`config.mk`:
```
export PLATFORM = asap7
export DESIGN_NAME = vga_sync_decoder
export DESIGN_NICKNAME = d
export VERILOG_FILES = /design/src/rtl/vga_sync_decoder.sv
export SDC_FILE = /design/constraint.sdc
export NUM_CORES = 1
export LEC_CHECK = 0
export BUFFER_PORTS_ARGS = -buffer_cell BUFx2_ASAP7_75t_R
export CAP_MARGIN = 25
export CORE_MARGIN = 1
export CORE_UTILIZATION = 64
export CORNER = BC
export DETAILED_ROUTE_END_ITERATION = 6
export HOLD_SLACK_MARGIN = 2.0
export PLACE_DENSITY = 0.92
export SYNTH_ARGS = -nofsm -noshare
export SYNTH_HDL_FRONTEND = slang
export SYNTH_SLANG_ARGS = --single-unit
export TNS_END_PERCENT = 100
```
`constraint.sdc`:
```
# times in ps, capacitances in fF
create_clock -name clk_25 -period 420 [get_ports clk_25]
set_input_delay 84 -clock clk_25 [delete_from_list [all_inputs] [get_ports clk_25]]
set_output_delay 84 -clock clk_25 [all_outputs]
set_load 5 [all_outputs]
```
`src/rtl/vga_sync_decoder.sv`:
```
// -----------------------------------------------------------------------------
// vga_sync_decoder
//
// Receive-side VGA timing decoder. It consumes hSync/vSync/video_on, recovers
// the pixel column/row, measures the line and frame lengths, and declares lock
// once LOCK_FRAMES consecutive frames conform to the expected timing.
//
// Parameters:
//   H_TOTAL      expected clocks per line (hsync fall to hsync fall)
//   V_TOTAL      expected lines per frame (vsync fall to vsync fall)
//   H_VISIBLE    expected video_on run length on an active line
//   V_VISIBLE    expected active lines per frame
//   LOCK_FRAMES  consecutive good frames needed for lock (1..15)
//
// Ports:
//   clk_25        in   pixel clock, all inputs synchronous to it
//   rst_n         in   asynchronous active-low reset
//   hSync         in   horizontal sync, active low
//   vSync         in   vertical sync, active low
//   video_on      in   active-video enable
//   pixel_valid   out  video_on delayed one clock
//   x             out  pixel column within the active line
//   y             out  active line index within the frame
//   frame_start   out  one-cycle pulse after a vsync falling edge
//   locked        out  timing conforms to the parameters
//   h_total_meas  out  last measured line length, saturates at 1023
//   v_total_meas  out  last measured frame length in lines, saturates at 1023
//   err_count     out  bad line + bad frame count (only with VGA_DEC_STATS_EN)
//
// Build option:
//   VGA_DEC_STATS_EN  when defined, err_count is a saturating count of bad
//                     lines plus bad frames since reset; otherwise it is 0.
// -----------------------------------------------------------------------------
module vga_sync_decoder #(
  parameter int H_TOTAL     = 800,
  parameter int V_TOTAL     = 525,
  parameter int H_VISIBLE   = 640,
  parameter int V_VISIBLE   = 480,
  parameter int LOCK_FRAMES = 2
) (
  input  logic       clk_25,
  input  logic       rst_n,
  input  logic       hSync,
  input  logic       vSync,
  input  logic       video_on,
  output logic       pixel_valid,
  output logic [9:0] x,
  output logic [8:0] y,
  output logic       frame_start,
  output logic       locked,
  output logic [9:0] h_total_meas,
  output logic [9:0] v_total_meas,
  output logic [7:0] err_count
);

  typedef enum logic [1:0] {
    SEARCH = 2'd0,
    TRACK  = 2'd1,
    LOCKED = 2'd2
  } state_t;

  localparam logic [10:0] H_TOTAL_W   = 11'(H_TOTAL);
  localparam logic [10:0] V_TOTAL_W   = 11'(V_TOTAL);
  localparam logic [10:0] H_VISIBLE_W = 11'(H_VISIBLE);
  localparam logic [9:0]  V_VISIBLE_W = 10'(V_VISIBLE);
  localparam logic [4:0]  LOCK_W      = 5'(LOCK_FRAMES);

  // ---------------------------------------------------------------------------
  // Input edge detection
  // ---------------------------------------------------------------------------
  logic hs_d_reg;
  logic vs_d_reg;
  logic de_d_reg;
  logic hfall;
  logic vfall;
  logic derise;
  logic defall;

  assign hfall  = hs_d_reg & ~hSync;
  assign vfall  = vs_d_reg & ~vSync;
  assign derise = ~de_d_reg & video_on;
  assign defall = de_d_reg & ~video_on;

  always_ff @(posedge clk_25 or negedge rst_n) begin
    if (!rst_n) begin
      hs_d_reg <= 1'b1;
      vs_d_reg <= 1'b1;
      de_d_reg <= 1'b0;
    end else begin
      hs_d_reg <= hSync;
      vs_d_reg <= vSync;
      de_d_reg <= video_on;
    end
  end

  // ---------------------------------------------------------------------------
  // Line / frame measurement
  // ---------------------------------------------------------------------------
  logic [9:0]  h_cnt_reg, h_cnt_next;
  logic [9:0]  v_cnt_reg, v_cnt_next;
  logic [10:0] de_run_reg, de_run_next;
  logic [9:0]  act_lines_reg, act_lines_next;
  logic [9:0]  h_total_meas_reg, h_total_meas_next;
  logic [9:0]  v_total_meas_reg, v_total_meas_next;
  logic        frame_err_reg, frame_err_next;
  logic [10:0] h_len;
  logic [10:0] v_len;
  logic        line_bad_h;
  logic        line_bad_de;
  logic        bad_line;
  logic        frame_bad;
  logic        sync_lost;

  // Length of the line closing at this hfall, and of the frame closing at this
  // vfall. A coincident hfall belongs to the closing frame.
  assign h_len = {1'b0, h_cnt_reg} + 11'd1;
  assign v_len = {1'b0, v_cnt_reg} + {10'd0, hfall};

  assign line_bad_h  = hfall && (h_len != H_TOTAL_W);
  assign line_bad_de = defall && (de_run_reg != H_VISIBLE_W);
  assign bad_line    = line_bad_h | line_bad_de;
  assign frame_bad   = vfall && ((v_len != V_TOTAL_W) ||
                                 (act_lines_reg != V_VISIBLE_W) ||
                                 frame_err_reg || bad_line);

  // A line counter parked at its ceiling means hsync has stopped. An hfall in
  // that same cycle already restarts the line, so it does not count as lost.
  assign sync_lost = (h_cnt_reg == 10'h3FF) && !hfall;

  always_comb begin
    h_cnt_next        = h_cnt_reg;
    v_cnt_next        = v_cnt_reg;
    de_run_next       = de_run_reg;
    act_lines_next    = act_lines_reg;
    h_total_meas_next = h_total_meas_reg;
    v_total_meas_next = v_total_meas_reg;
    frame_err_next    = frame_err_reg | bad_line;

    if (hfall) begin
      h_cnt_next        = 10'd0;
      h_total_meas_next = h_len[10] ? 10'h3FF : h_len[9:0];
    end else if (h_cnt_reg != 10'h3FF) begin
      h_cnt_next = h_cnt_reg + 10'd1;
    end

    if (vfall) begin
      v_cnt_next        = 10'd0;
      v_total_meas_next = v_len[10] ? 10'h3FF : v_len[9:0];
      frame_err_next    = 1'b0;
    end else if (hfall && (v_cnt_reg != 10'h3FF)) begin
      v_cnt_next = v_cnt_reg + 10'd1;
    end

    // Run length of the current video_on burst; holds its value after defall
    // so the closing length is visible in the defall cycle.
    if (video_on) begin
      if (!de_d_reg) begin
        de_run_next = 11'd1;
      end else if (de_run_reg != 11'h7FF) begin
        de_run_next = de_run_reg + 11'd1;
      end
    end

    // A derise coincident with vfall opens the new frame's first active line.
    if (vfall) begin
      act_lines_next = derise ? 10'd1 : 10'd0;
    end else if (derise && (act_lines_reg != 10'h3FF)) begin
      act_lines_next = act_lines_reg + 10'd1;
    end
  end

  always_ff @(posedge clk_25 or negedge rst_n) begin
    if (!rst_n) begin
      h_cnt_reg        <= 10'd0;
      v_cnt_reg        <= 10'd0;
      de_run_reg       <= 11'd0;
      act_lines_reg    <= 10'd0;
      h_total_meas_reg <= 10'd0;
      v_total_meas_reg <= 10'd0;
      frame_err_reg    <= 1'b0;
    end else begin
      h_cnt_reg        <= h_cnt_next;
      v_cnt_reg        <= v_cnt_next;
      de_run_reg       <= de_run_next;
      act_lines_reg    <= act_lines_next;
      h_total_meas_reg <= h_total_meas_next;
      v_total_meas_reg <= v_total_meas_next;
      frame_err_reg    <= frame_err_next;
    end
  end

  // ---------------------------------------------------------------------------
  // Pixel coordinate path (one clock latency)
  // ---------------------------------------------------------------------------
  logic       pixel_valid_reg;
  logic [9:0] x_reg, x_next;
  logic [8:0] y_reg, y_next;
  logic       y_first_reg, y_first_next;
  logic       frame_start_reg;

  always_comb begin
    x_next       = x_reg;
    y_next       = y_reg;
    y_first_next = y_first_reg;

    if (video_on) begin
      x_next = de_d_reg ? (x_reg + 10'd1) : 10'd0;
    end

    // y_first marks that the next derise is the first active line of a frame.
    if (derise) begin
      y_next       = (y_first_reg || vfall) ? 9'd0 : (y_reg + 9'd1);
      y_first_next = 1'b0;
    end else if (vfall) begin
      y_first_next = 1'b1;
    end
  end

  always_ff @(posedge clk_25 or negedge rst_n) begin
    if (!rst_n) begin
      pixel_valid_reg <= 1'b0;
      x_reg           <= 10'd0;
      y_reg           <= 9'd0;
      y_first_reg     <= 1'b1;
      frame_start_reg <= 1'b0;
    end else begin
      pixel_valid_reg <= video_on;
      x_reg           <= x_next;
      y_reg           <= y_next;
      y_first_reg     <= y_first_next;
      frame_start_reg <= vfall;
    end
  end

  // ---------------------------------------------------------------------------
  // Lock FSM
  // ---------------------------------------------------------------------------
  state_t     state_reg, state_next;
  logic [3:0] good_frames_reg, good_frames_next;

  always_comb begin
    state_next       = state_reg;
    good_frames_next = good_frames_reg;

    if (sync_lost) begin
      state_next       = SEARCH;
      good_frames_next = 4'd0;
    end else begin
      case (state_reg)
        SEARCH: begin
          // The frame in progress when tracking starts is never scored.
          if (vfall) begin
            state_next       = TRACK;
            good_frames_next = 4'd0;
          end
        end
        TRACK: begin
          if (bad_line || frame_bad) begin
            good_frames_next = 4'd0;
          end else if (vfall) begin
            good_frames_next = good_frames_reg + 4'd1;
            if (({1'b0, good_frames_reg} + 5'd1) == LOCK_W) begin
              state_next = LOCKED;
            end
          end
        end
        LOCKED: begin
          if (bad_line || frame_bad) begin
            state_next       = TRACK;
            good_frames_next = 4'd0;
          end
        end
        default: begin
          state_next       = SEARCH;
          good_frames_next = 4'd0;
        end
      endcase
    end
  end

  always_ff @(posedge clk_25 or negedge rst_n) begin
    if (!rst_n) begin
      state_reg       <= SEARCH;
      good_frames_reg <= 4'd0;
    end else begin
      state_reg       <= state_next;
      good_frames_reg <= good_frames_next;
    end
  end

  // ---------------------------------------------------------------------------
  // Error statistics
  // ---------------------------------------------------------------------------
`ifdef VGA_DEC_STATS_EN
  logic       scoring;
  logic       count_line;
  logic       count_frame;
  logic       line_counted_reg, line_counted_next;
  logic [7:0] err_count_reg, err_count_next;
  logic [8:0] err_sum;

  assign scoring = (state_reg != SEARCH) && !sync_lost;

  // A line can fail twice (run length at defall, length at hfall); it is
  // counted once. The frame it belongs to is counted separately at vfall.
  always_comb begin
    count_line        = scoring & bad_line & ~line_counted_reg;
    count_frame       = scoring & frame_bad;
    line_counted_next = hfall ? 1'b0 : (line_counted_reg | (scoring & line_bad_de));
    err_sum           = {1'b0, err_count_reg} + {8'd0, count_line} + {8'd0, count_frame};
    err_count_next    = err_sum[8] ? 8'hFF : err_sum[7:0];
  end

  always_ff @(posedge clk_25 or negedge rst_n) begin
    if (!rst_n) begin
      line_counted_reg <= 1'b0;
      err_count_reg    <= 8'd0;
    end else begin
      line_counted_reg <= line_counted_next;
      err_count_reg    <= err_count_next;
    end
  end

  assign err_count = err_count_reg;
`else
  assign err_count = 8'd0;
`endif

  // ---------------------------------------------------------------------------
  // Outputs
  // ---------------------------------------------------------------------------
  assign pixel_valid  = pixel_valid_reg;
  assign x            = x_reg;
  assign y            = y_reg;
  assign frame_start  = frame_start_reg;
  assign locked       = (state_reg == LOCKED);
  assign h_total_meas = h_total_meas_reg;
  assign v_total_meas = v_total_meas_reg;

endmodule

```
==> impl_metrics.tcl, run 1 <==
set metrics [dict create \
    switching_share 0.3645 \
    pwr-share-seq 0.460 \
    ir_drop_v 0.003328 \
    die_h_um 12.66 \
    min_period_ps 267.2 \
    place_ws_ps 115.8 \
    setup_tns_ps 0 \
    ios 55 \
    pwr-share-clk 0.279 \
    postRouteAntennaNets 0 \
    worstReg2RegEnd "good_frames_reg[3]" \
    postCtsSetupBuffers 0 \
    cts-root-buf "BUFx4" \
    yosysWarnings 1 \
    p_comb_frac 0.262 \
    required_ps 454 \
    groute.usage.overall 0.09238 \
    drive_gt1_frac 0.2768 \
    grt_overflow 0 \
    fillers 552 \
    p_leak_nw 37.82 \
    grt_pass1_wl_um 2001 \
    cts.htree.levels 3 \
    drt-vias-per-instance 6.973 \
    fin_skew_ps 3.795 \
    ys_seq_area_frac 0.4792 \
    die-area_um2 160.4 \
    worstHoldStart "vSync" \
    place_congestion 0.5764 \
    reg2reg_setup_slack_ps 153 \
    clk_pin_slew_ps 19 \
    syn_inst 492 \
    finalCritPeriodShare 0.6361 \
    async_flop_share 1.000 \
    die_x_um 12.66 \
    coreArea_um2 112.0 \
    endpoint "good_frames_reg[3]" \
    synth_top_area_cell "DFFASRHQNx1" \
    status "complete, no violations" \
    syn_area_per_cell_um2 0.1479 \
    powerDensity_mw_per_mm2 7971 \
    layout.nets 625 \
    min_path_type "in2reg" \
    internal-power_w 0.0004155 \
    slew_violations 0 \
    final-hold-violation-count 0 \
    holdBufCountCts 0 \
    synth_top_area_frac 0.4792 \
    startpoint "v_cnt_reg[2]" \
    worstSkewPairLatency_ps 48 \
    syn_area_um2 72.78 \
    drt_iter0_drc 158 \
    syn_to_final_growth_pct 12.72 \
    ctsLongestPathBuffers 2 \
    setup_ws_ps 152.8 \
    p_sw_w 0.0002384 \
    crit_fanout 8 \
    worstMarginPinSlew_ps 197.9 \
    r2r.worst_path.cells 6 \
    drc 0 \
    initial_core_util 0.6497 \
    cp-start-kind "flop" \
    drtPass1Iterations 4 \
    cts-resized-gates 0 \
    core.rowCount 39 \
    num_vias 4902 \
    cts.sinks 92 \
    grt_max_degree 59 \
    dpl.hpwl_um 867.2 \
    wl_um 1196 \
    rsz0062_at_grt "false" \
    critical_path_class "reg2reg" \
    cts_tree "built" \
    synth_area_leaders "DFFASRHQNx1, AND3x1, AND2x2" \
    cts_inserted_buffers 9 \
    largest_reg_flops 11 \
    slew_headroom 0.3816 \
    max_freq_ghz 3.743 \
    worst_ep_arrival_time_ps 302 \
    wl_per_cell_um 1.701 \
    ys_ff_latch 92 \
    report.final.setup_viol 0 \
    portBuffers 46 \
    num_antenna_cells 0 \
    synth_cell_types 40 \
    grt_pass1_vias 4472 \
    end_kind "flop" \
    r2r-start "v_cnt_reg[2]" \
    synthFlopType "DFFASRHQNx1" \
    drv_cap 0 \
]
## routing by layer
layer	GRT usage	wire, um
M2	0.2149	426
M3	0.1876	605
M4	0.02061	127
M5	0.03194	36
M6	0	0
M7	0	0
## cells by family (layout without fill, tap and decap cells)
| kind of cell | count (synthesis) | after routing | share of synthesized area |
|---|---|---|---|
| other | 2 | 100 | 0.001202 |
| buffers and inverters | 93 | 128 | 0.07212 |
| AOI/OAI and AO/OA | 86 | 86 | 0.1410 |
| and+or+nand+nor | 199 | 199 | 0.2624 |
| DFF | 92 | 92 | 0.4792 |
| xor gates and xnor gates | 20 | 20 | 0.04407 |
## worst min-delay path by stage
stage / to / cells after the start
after floorplan: v_total_meas[2] / 1
after global placement: v_total_meas[3] / 1
after detailed placement: v_total_meas[6] / 1
after CTS: vs_d_reg / 1
after global routing: vs_d_reg / 1
final: vs_d_reg / 1
## final cells by class
| cell class | instances | area [um^2] | share of cell area |
|---|---|---|---|
| Sequential cell | 92 | 34.88 | 0.4251 |
| Multi-Input combinational cell | 305 | 32.57 | 0.3970 |
| Tie cell | 100 | 4.374 | 0.05331 |
| Timing Repair Buffer | 48 | 3.587 | 0.04372 |
| Inverter | 64 | 2.814 | 0.03430 |
| Tap cell | 78 | 2.274 | 0.02772 |
| Clock buffer | 15 | 1.458 | 0.01777 |
| Clock inverter | 1 | 0.08748 | 0.001066 |
## power by group through the flow
stage	combinational (W)	clock (W)	sequential [W]
floorplan	0.000143	0	0.000300
global placement	0.000169	0	0.000306
detailed placement	0.000171	0	0.000307
CTS	0.000171	0.000184	0.000300
global route	0.000179	0.000194	0.000303
finish	0.000171	0.000182	0.000301
## cell usage in the layout (no fill, tap or decap), drive strengths merged, types with 13 or more instances in the layout
master,Yosys,layout
OR3,30,30
AO21,21,21
DFFASRHQN,92,92
BUF,29,63
AND2,34,34
OR2,18,18
AND3,37,37
INV,64,65
TIEHI,1,92
NAND2,29,29
OA21,13,13
OAI21,17,17
## critical path, stage by stage, from the launching register on
cell         delay [ps]
DFFASRHQNx1          66
OR3x1                47
OR4x2                44
OAI22x1              19
AND5x2               35
AND5x2               30
OR3x2                13
## metrics by stage
stage                     cell area [um^2]  utilization   power, W  hold slack (ps)  instances
after floorplan                      77.07            -  0.0004432            37.21        590
after global placement               80.50       0.7186  0.0004748            38.31        687
after detailed placement             80.50       0.7186  0.0004776            38.59        687
after CTS                            82.04       0.7324  0.0006563            33.49        703
after global routing                 82.04       0.7324  0.0006756            31.35        703
final                                82.04       0.7324  0.0006540            34.84        703
## cell usage after synthesis, types with 2 or more instances
cell type,number
NOR3x1,2
OA22x2,2
OR4x1,11
XOR2x2,9
AO32x1,2
AOI21x1,10
OR2x2,18
OR5x1,8
OA211x2,5
INVx1,63
OR3x2,3
AND4x1,8
OAI22x1,2
OA21x2,13
AND3x1,37
BUFx6f,4
OR3x1,27
OAI21x1,17
AND5x2,3
OA31x2,5
AOI22x1,6
BUFx3,2
AND5x1,4
AO21x1,20
NOR2x1,12
BUFx2,23
AND2x2,34
NAND2x1,29
DFFASRHQNx1,92
XNOR2x2,11
(Power assumes the default switching activity.)
==> run 2, diff against run 1 <==
--- a/config.mk
+++ b/config.mk
@@ -8,11 +8,11 @@
 export BUFFER_PORTS_ARGS = -buffer_cell BUFx2_ASAP7_75t_R
 export CAP_MARGIN = 25
 export CORE_MARGIN = 1
-export CORE_UTILIZATION = 64
+export CORE_UTILIZATION = 60
 export CORNER = BC
 export DETAILED_ROUTE_END_ITERATION = 6
 export HOLD_SLACK_MARGIN = 2.0
-export PLACE_DENSITY = 0.92
+export PLACE_DENSITY = 0.87
 export SYNTH_ARGS = -nofsm -noshare
 export SYNTH_HDL_FRONTEND = slang
 export SYNTH_SLANG_ARGS = --single-unit
==> constraint.sdc (replaced) <==
# times in ps, capacitances in fF
create_clock -name clk_25 -period 250 [get_ports clk_25]
set_input_delay 50 -clock clk_25 [delete_from_list [all_inputs] [get_ports clk_25]]
set_output_delay 50 -clock clk_25 [all_outputs]
set_load 5 [all_outputs]
==> run 2 against run 1 <==
Final cell count grew 4.7%. Clock skew grew 1.3 ps. Sequential share of layout area shrank 1.4 points. Clock-buffer cell count shrank 3. Combinational power grew 85%. Setup slack lost 150 ps. Cell area grew 3.5%.
==> impl_metrics.tcl, run 2 (synthesized netlist as in run 1, its figures left out) <==
set metrics [dict create \
    cpPeakStageDelay_ps 52 \
    design_area_um2 84.91 \
    syn_to_final_growth_pct 16.67 \
    cts_inserted_buffers 9 \
    grt_max_degree 36 \
    route.m3.wl_um 657 \
    drc 0 \
    fin_skew_ps 5.103 \
    report.final.setup_viol 0 \
    cts.sinks 92 \
    cts-resized-gates 0 \
    postCtsSetupBuffers 0 \
    critical_path_class "reg2reg" \
    cts.htree.levels 3 \
    end_kind "flop" \
    die_x_um 13.01 \
    clk_pin_slew_ps 23 \
    drive_gt1_frac 0.3110 \
    place_congestion 0.5995 \
    layout.nets 657 \
    dpl-instance-area_um2 83.12 \
    num_vias 4911 \
    largest_reg_flops 11 \
    coreArea_um2 118.4 \
    core.rowCount 40 \
    portBuffers 46 \
    dpl.hpwl_um 967.9 \
    min_period_ps 242.2 \
    rsz0062_at_grt "false" \
    ctsLongestPathBuffers 2 \
    wl_m4_um 118 \
    die_h_um 13.01 \
    cp-start-kind "flop" \
    cts_tree "built" \
    crit_chain "OR4x1, OR5x1, AO21x1, NAND3x2, XOR2x2, AND2x2" \
    grt_pass1_wl_um 2138 \
    wl_um 1268 \
    worstSkewPairLatency_ps 50 \
    ir_drop_v 0.008364 \
    slew_violations 0 \
    crit_fanout 8 \
    wl_m2_um 451 \
    cts-root-buf "BUFx4" \
    worstMarginPinSlew_ps 124.8 \
    layout.cells.non_filler 736 \
    grt_pass1_vias 4642 \
    final-hold-violation-count 0 \
    drt-vias-per-instance 6.673 \
    drtPass1Iterations 4 \
    postRouteAntennaNets 0 \
    path_buf_inv 0 \
    num_antenna_cells 0 \
    grt_overflow 0 \
    p_leak_nw 41.36 \
    p_total_w 0.001139 \
    fin_util 0.7172 \
    slew_headroom 0.6101 \
    cp_top_family "simple AND/OR/NAND/NOR gates" \
    seq_area_um2 34.88 \
    required_ps 287 \
    die-area_um2 169.3 \
    initial_core_util 0.6148 \
    cp_slowest_cell "DFFASRHQNx1" \
    reg2reg_setup_slack_ps 8 \
    drv_cap 0 \
    multi_input_area_um2 32.57 \
    post-place-cells 719 \
    worst_ep_arrival_time_ps 279 \
    setup_tns_ps 0 \
    ios 55 \
    layout_common_cells "DFFASRHQNx1, TIEHIx1, INVx1, BUFx2, AND3x1" \
    max_freq_ghz 4.128 \
    finalCritPeriodShare 0.9690 \
    fillers 590 \
    drt_iter0_drc 105 \
    wl_per_cell_um 1.723 \
    groute.usage.overall 0.09711 \
    status "complete, no violations" \
    powerDensity_mw_per_mm2 13410 \
    min_path_type "in2reg" \
]
run 2: path summary, 6_finish.rpt:
kind,from,cells after the start,endpoint
max in group asynchronous,rst_n,2,v_cnt_reg[5]
min in group asynchronous,rst_n,1,x[4]
min,video_on,1,pixel_valid
max,act_lines_reg[7],6,act_lines_reg[5]
max reg2reg,act_lines_reg[7],6,act_lines_reg[5]
min reg2reg,v_total_meas[4],1,v_total_meas[4]
run 2: layout make-up:
type	count	share of cell area
Sequential cell	92	0.4107
Multi-Input combinational cell	305	0.3836
Timing Repair Buffer	80	0.07418
Tie cell	100	0.05151
Inverter	64	0.03314
Tap cell	80	0.02747
Clock buffer	12	0.01648
Clock inverter	3	0.002919
run 2: per-stage QoR:
step / hold slack, ps / setup slack [ps]
3_5_place_dp: 38.62 / 10.95
3_3_place_gp: 38.26 / 13.41
5_1_grt: 5.556 / 3.510
2_1_floorplan: 24.21 / 7.218
6_report: 9.249 / 7.754
4_1_cts: 7.303 / 9.829
run 2: where the power goes:
group / leakage [nW] / internal, W / switching, W / total (W)
Clock: 1.29 / 0.000144 / 0.000186 / 0.000329
Sequential: 9.82 / 0.000444 / 0.0000488 / 0.000493
Combinational: 30.3 / 0.000134 / 0.000182 / 0.000316
run 2: what timing repair did:
item | CTS | global route
hold endpoints to repair | 2 | 0
endpoints found under the setup margin | 0 | 0
hold buffers | 2 | 0
run 2: metal layers:
metal / GRT usage / share of wire
M7: 0 / 0
M4: 0.02848 / 0.093
M3: 0.1986 / 0.52
M2: 0.2211 / 0.36
M5: 0.02966 / 0.032
M6: 0 / 0
==> run 3, diff against run 2 <==
--- a/config.mk
+++ b/config.mk
@@ -5,6 +5,7 @@
 export SDC_FILE = /design/constraint.sdc
 export NUM_CORES = 1
 export LEC_CHECK = 0
+export ABC_AREA = 1
 export BUFFER_PORTS_ARGS = -buffer_cell BUFx2_ASAP7_75t_R
 export CAP_MARGIN = 25
 export CORE_MARGIN = 1
@@ -16,4 +17,3 @@
 export SYNTH_ARGS = -nofsm -noshare
 export SYNTH_HDL_FRONTEND = slang
 export SYNTH_SLANG_ARGS = --single-unit
-export TNS_END_PERCENT = 100
==> run 3 against run 2 <==
The run now ends with setup timing unresolved. Sequential power is essentially flat. Clock skew shrank 1.2 ps. First-iteration DRC count grew 47%. Die area grew 5.7%. Global-route usage grew 0.20 points. Register-to-register slack lost 9.7 ps. Final cell count grew 18%. Routed wire length grew 12%. Synthesized cell count grew 18%. Clock-buffer cell count grew 1. Critical path depth grew 6. Area after synthesis grew 6.7%. Critical path type unchanged.
==> impl_metrics.tcl, run 3 <==
set metrics [dict create \
    status "complete, but fails checks" \
    violations "setup timing" \
    grt_max_degree 30 \
    coreArea_um2 125.5 \
    ys_seq_area_frac 0.4490 \
    critical_path_class "reg2reg" \
    die_x_um 13.38 \
    drt-vias-per-instance 6.234 \
    whs_ps 11.67 \
    syn_to_final_growth_pct 22.21 \
    synth_area_leaders "DFFASRHQNx1, NOR2x1, INVx1" \
    worstHoldStart "hSync" \
    drt_iter0_drc 154 \
    holdPathEnd "hs_d_reg" \
    slew_violations 0 \
    setup_ws_ps -1.924 \
    cp-start-kind "flop" \
    p_leak_nw 49.98 \
    syn_area_per_cell_um2 0.1339 \
    end_kind "flop" \
    drtPass1Iterations 2 \
    design_area_um2 94.92 \
    drv_cap 0 \
    switching_share 0.3775 \
    pwr-share-seq 0.389 \
    pwr-share-clk 0.261 \
    syn_area_um2 77.67 \
    fillers 565 \
    holdPathStages 2 \
    synth-compound-area-share 0.1633 \
    wl_um 1417 \
    worst_ep_arrival_time_ps 287 \
    ctsLongestPathBuffers 2 \
    synthSimpleGateAreaFrac 0.2619 \
    cts_tree "built" \
    internal-power_w 0.0007850 \
    place_congestion 0.5228 \
    grt_overflow 0 \
    grt_pass1_vias 5125 \
    place_ws_ps -7.256 \
    synthFlopType "DFFASRHQNx1" \
    worstReg2RegEnd "state_reg[0]" \
    num_antenna_cells 0 \
    dpl-instance-area_um2 90.92 \
    async_flop_share 1.000 \
    largest_reg_flops 11 \
    groute.usage.overall 0.09908 \
    layout_common_cells "INVx1, DFFASRHQNx1, TIEHIx1, NOR2x1, BUFx3" \
    drc 0 \
    cts.sinks 92 \
    cp_slowest_cell "DFFASRHQNx1" \
    num_vias 5405 \
    die-area_um2 178.9 \
    max_freq_ghz 3.969 \
    yosysWarnings 1 \
    fin_util 0.7561 \
    synthAdderAreaFrac 0 \
    synth_comb_area_leader "simple AND/OR/NAND/NOR gates" \
    worstSkewPairLatency_ps 50 \
    crit_chain "NOR2x2, NAND2x2, NOR2x2, XOR2x2, NAND2x1, NOR2x1, NAND2x1, OAI21x1, NAND2x2, OAI21x1, NOR2x1, AOI21x1" \
    post-synth-top-count-cell "INVx1" \
    p_comb_frac 0.350 \
    finalCritPeriodShare 1.008 \
    cpPeakStageDelay_ps 50 \
    wl_per_cell_um 1.634 \
    synth_cell_types 31 \
    fin_skew_ps 3.894 \
    synthTopCellsByCount "INVx1, DFFASRHQNx1, NOR2x1" \
    rsz0062_at_grt "true" \
    die_h_um 13.38 \
    min_period_ps 251.9 \
    synth_top_area_frac 0.4490 \
    crit_fanout 5 \
    worstMarginPinSlew_ps 111.4 \
    final-hold-violation-count 0 \
    synth_top_area_cell "DFFASRHQNx1" \
    cts-root-buf "BUFx4" \
    clk_pin_slew_ps 20 \
    initial_core_util 0.6187 \
    r2r-start "v_cnt_reg[2]" \
    final_common_cell "INVx1" \
    powerDensity_mw_per_mm2 13290 \
    cts.htree.levels 3 \
    portBuffers 46 \
    dpl.hpwl_um 1079 \
    drive_gt1_frac 0.2943 \
    cts_inserted_buffers 9 \
    ir_drop_v 0.004918 \
    core.rowCount 41 \
    slew_headroom 0.6519 \
    grt_pass1_wl_um 2316 \
    report.final.setup_viol 1 \
    layout.nets 787 \
    ys_ff_latch 92 \
    p_sw_w 0.0004760 \
    synth-xor-area-share 0.03961 \
    r2r.worst_path.cells 12 \
    required_ps 285 \
    min_path_type "in2reg" \
    ios 55 \
    postRouteAntennaNets 0 \
    reg2reg_setup_slack_ps -2 \
    syn_inst 580 \
]
[run 3: cell type report]
| type | count | area, um^2 | share of cell area |
|---|---|---|---|
| clock buffers | 13 | 1.575 | 0.01659 |
| clock inverters | 1 | 0.07290 | 0.0007680 |
| inverters | 116 | 5.234 | 0.05515 |
| multi-input cells | 351 | 36.83 | 0.3880 |
| flip-flops and latches | 92 | 34.88 | 0.3674 |
| well taps | 82 | 2.391 | 0.02519 |
| tie cells | 100 | 4.374 | 0.04608 |
| repair buffers | 112 | 9.564 | 0.1008 |
[run 3: worst max path at each step]
stage	from	endpoint	slack (ps)	cells past startpoint
5_1_grt	v_cnt_reg[0]	state_reg[0]	-9	12
3_3_place_gp	hSync	good_frames_reg[0]	-0.8	14
4_1_cts	v_cnt_reg[0]	state_reg[0]	-0.8	12
2_1_floorplan	v_cnt_reg[1]	state_reg[0]	-16	12
6_report	v_cnt_reg[2]	state_reg[0]	-2	12
3_5_place_dp	hSync	good_frames_reg[2]	-7	14
[run 3: power by group through the flow]
| stage | registers, W | clock network (W) | logic, W |
|---|---|---|---|
| final | 0.000490 | 0.000330 | 0.000441 |
| after global routing | 0.000493 | 0.000353 | 0.000459 |
| after CTS | 0.000491 | 0.000333 | 0.000424 |
| after detailed placement | 0.000502 | 0 | 0.000419 |
| after global placement | 0.000500 | 0 | 0.000414 |
| after floorplan | 0.000503 | 0 | 0.000319 |
[run 3: timing repair]
action,in CTS,in global routing
setup endpoints to repair,5,10
endpoints found under the hold margin,2,0
setup buffers,1,17
resized for setup,1,7
hold buffers,2,0
pin swaps,5,11
[run 3: through the flow]
step                setup TNS, ps   power, W  instances
floorplan                  -77.03  0.0008227        678
global placement           -1.964  0.0009139        833
detailed placement         -31.61  0.0009213        833
CTS                       -0.7952   0.001248        850
global route               -40.46   0.001305        867
finish                     -1.924   0.001261        867
[run 3: kinds of logic (layout without fill, tap and decap cells)]
| family | after synthesis | count (layout) |
|---|---|---|
| buffers and inverters | 135 | 242 |
| flip-flops | 92 | 92 |
| AND/OR/NAND/NOR | 212 | 212 |
| other | 2 | 100 |
| XOR/XNOR | 19 | 19 |
| AO/OA/AOI/OAI | 120 | 120 |
[run 3: per-layer routing]
metal / global-route usage / wire length [um]
M7: 0 / 0
M6: 0 / 0
M5: 0.03447 / 44
M4: 0.02407 / 127
M3: 0.2102 / 765
M2: 0.2168 / 479
[run 3: critical path: cells and delay by family, from the launching register on]
kind / cells / cell delay [ps]
compound gates: 3 / 52
simple gates: 8 / 105
xor+xnor: 1 / 28
flops: 1 / 50
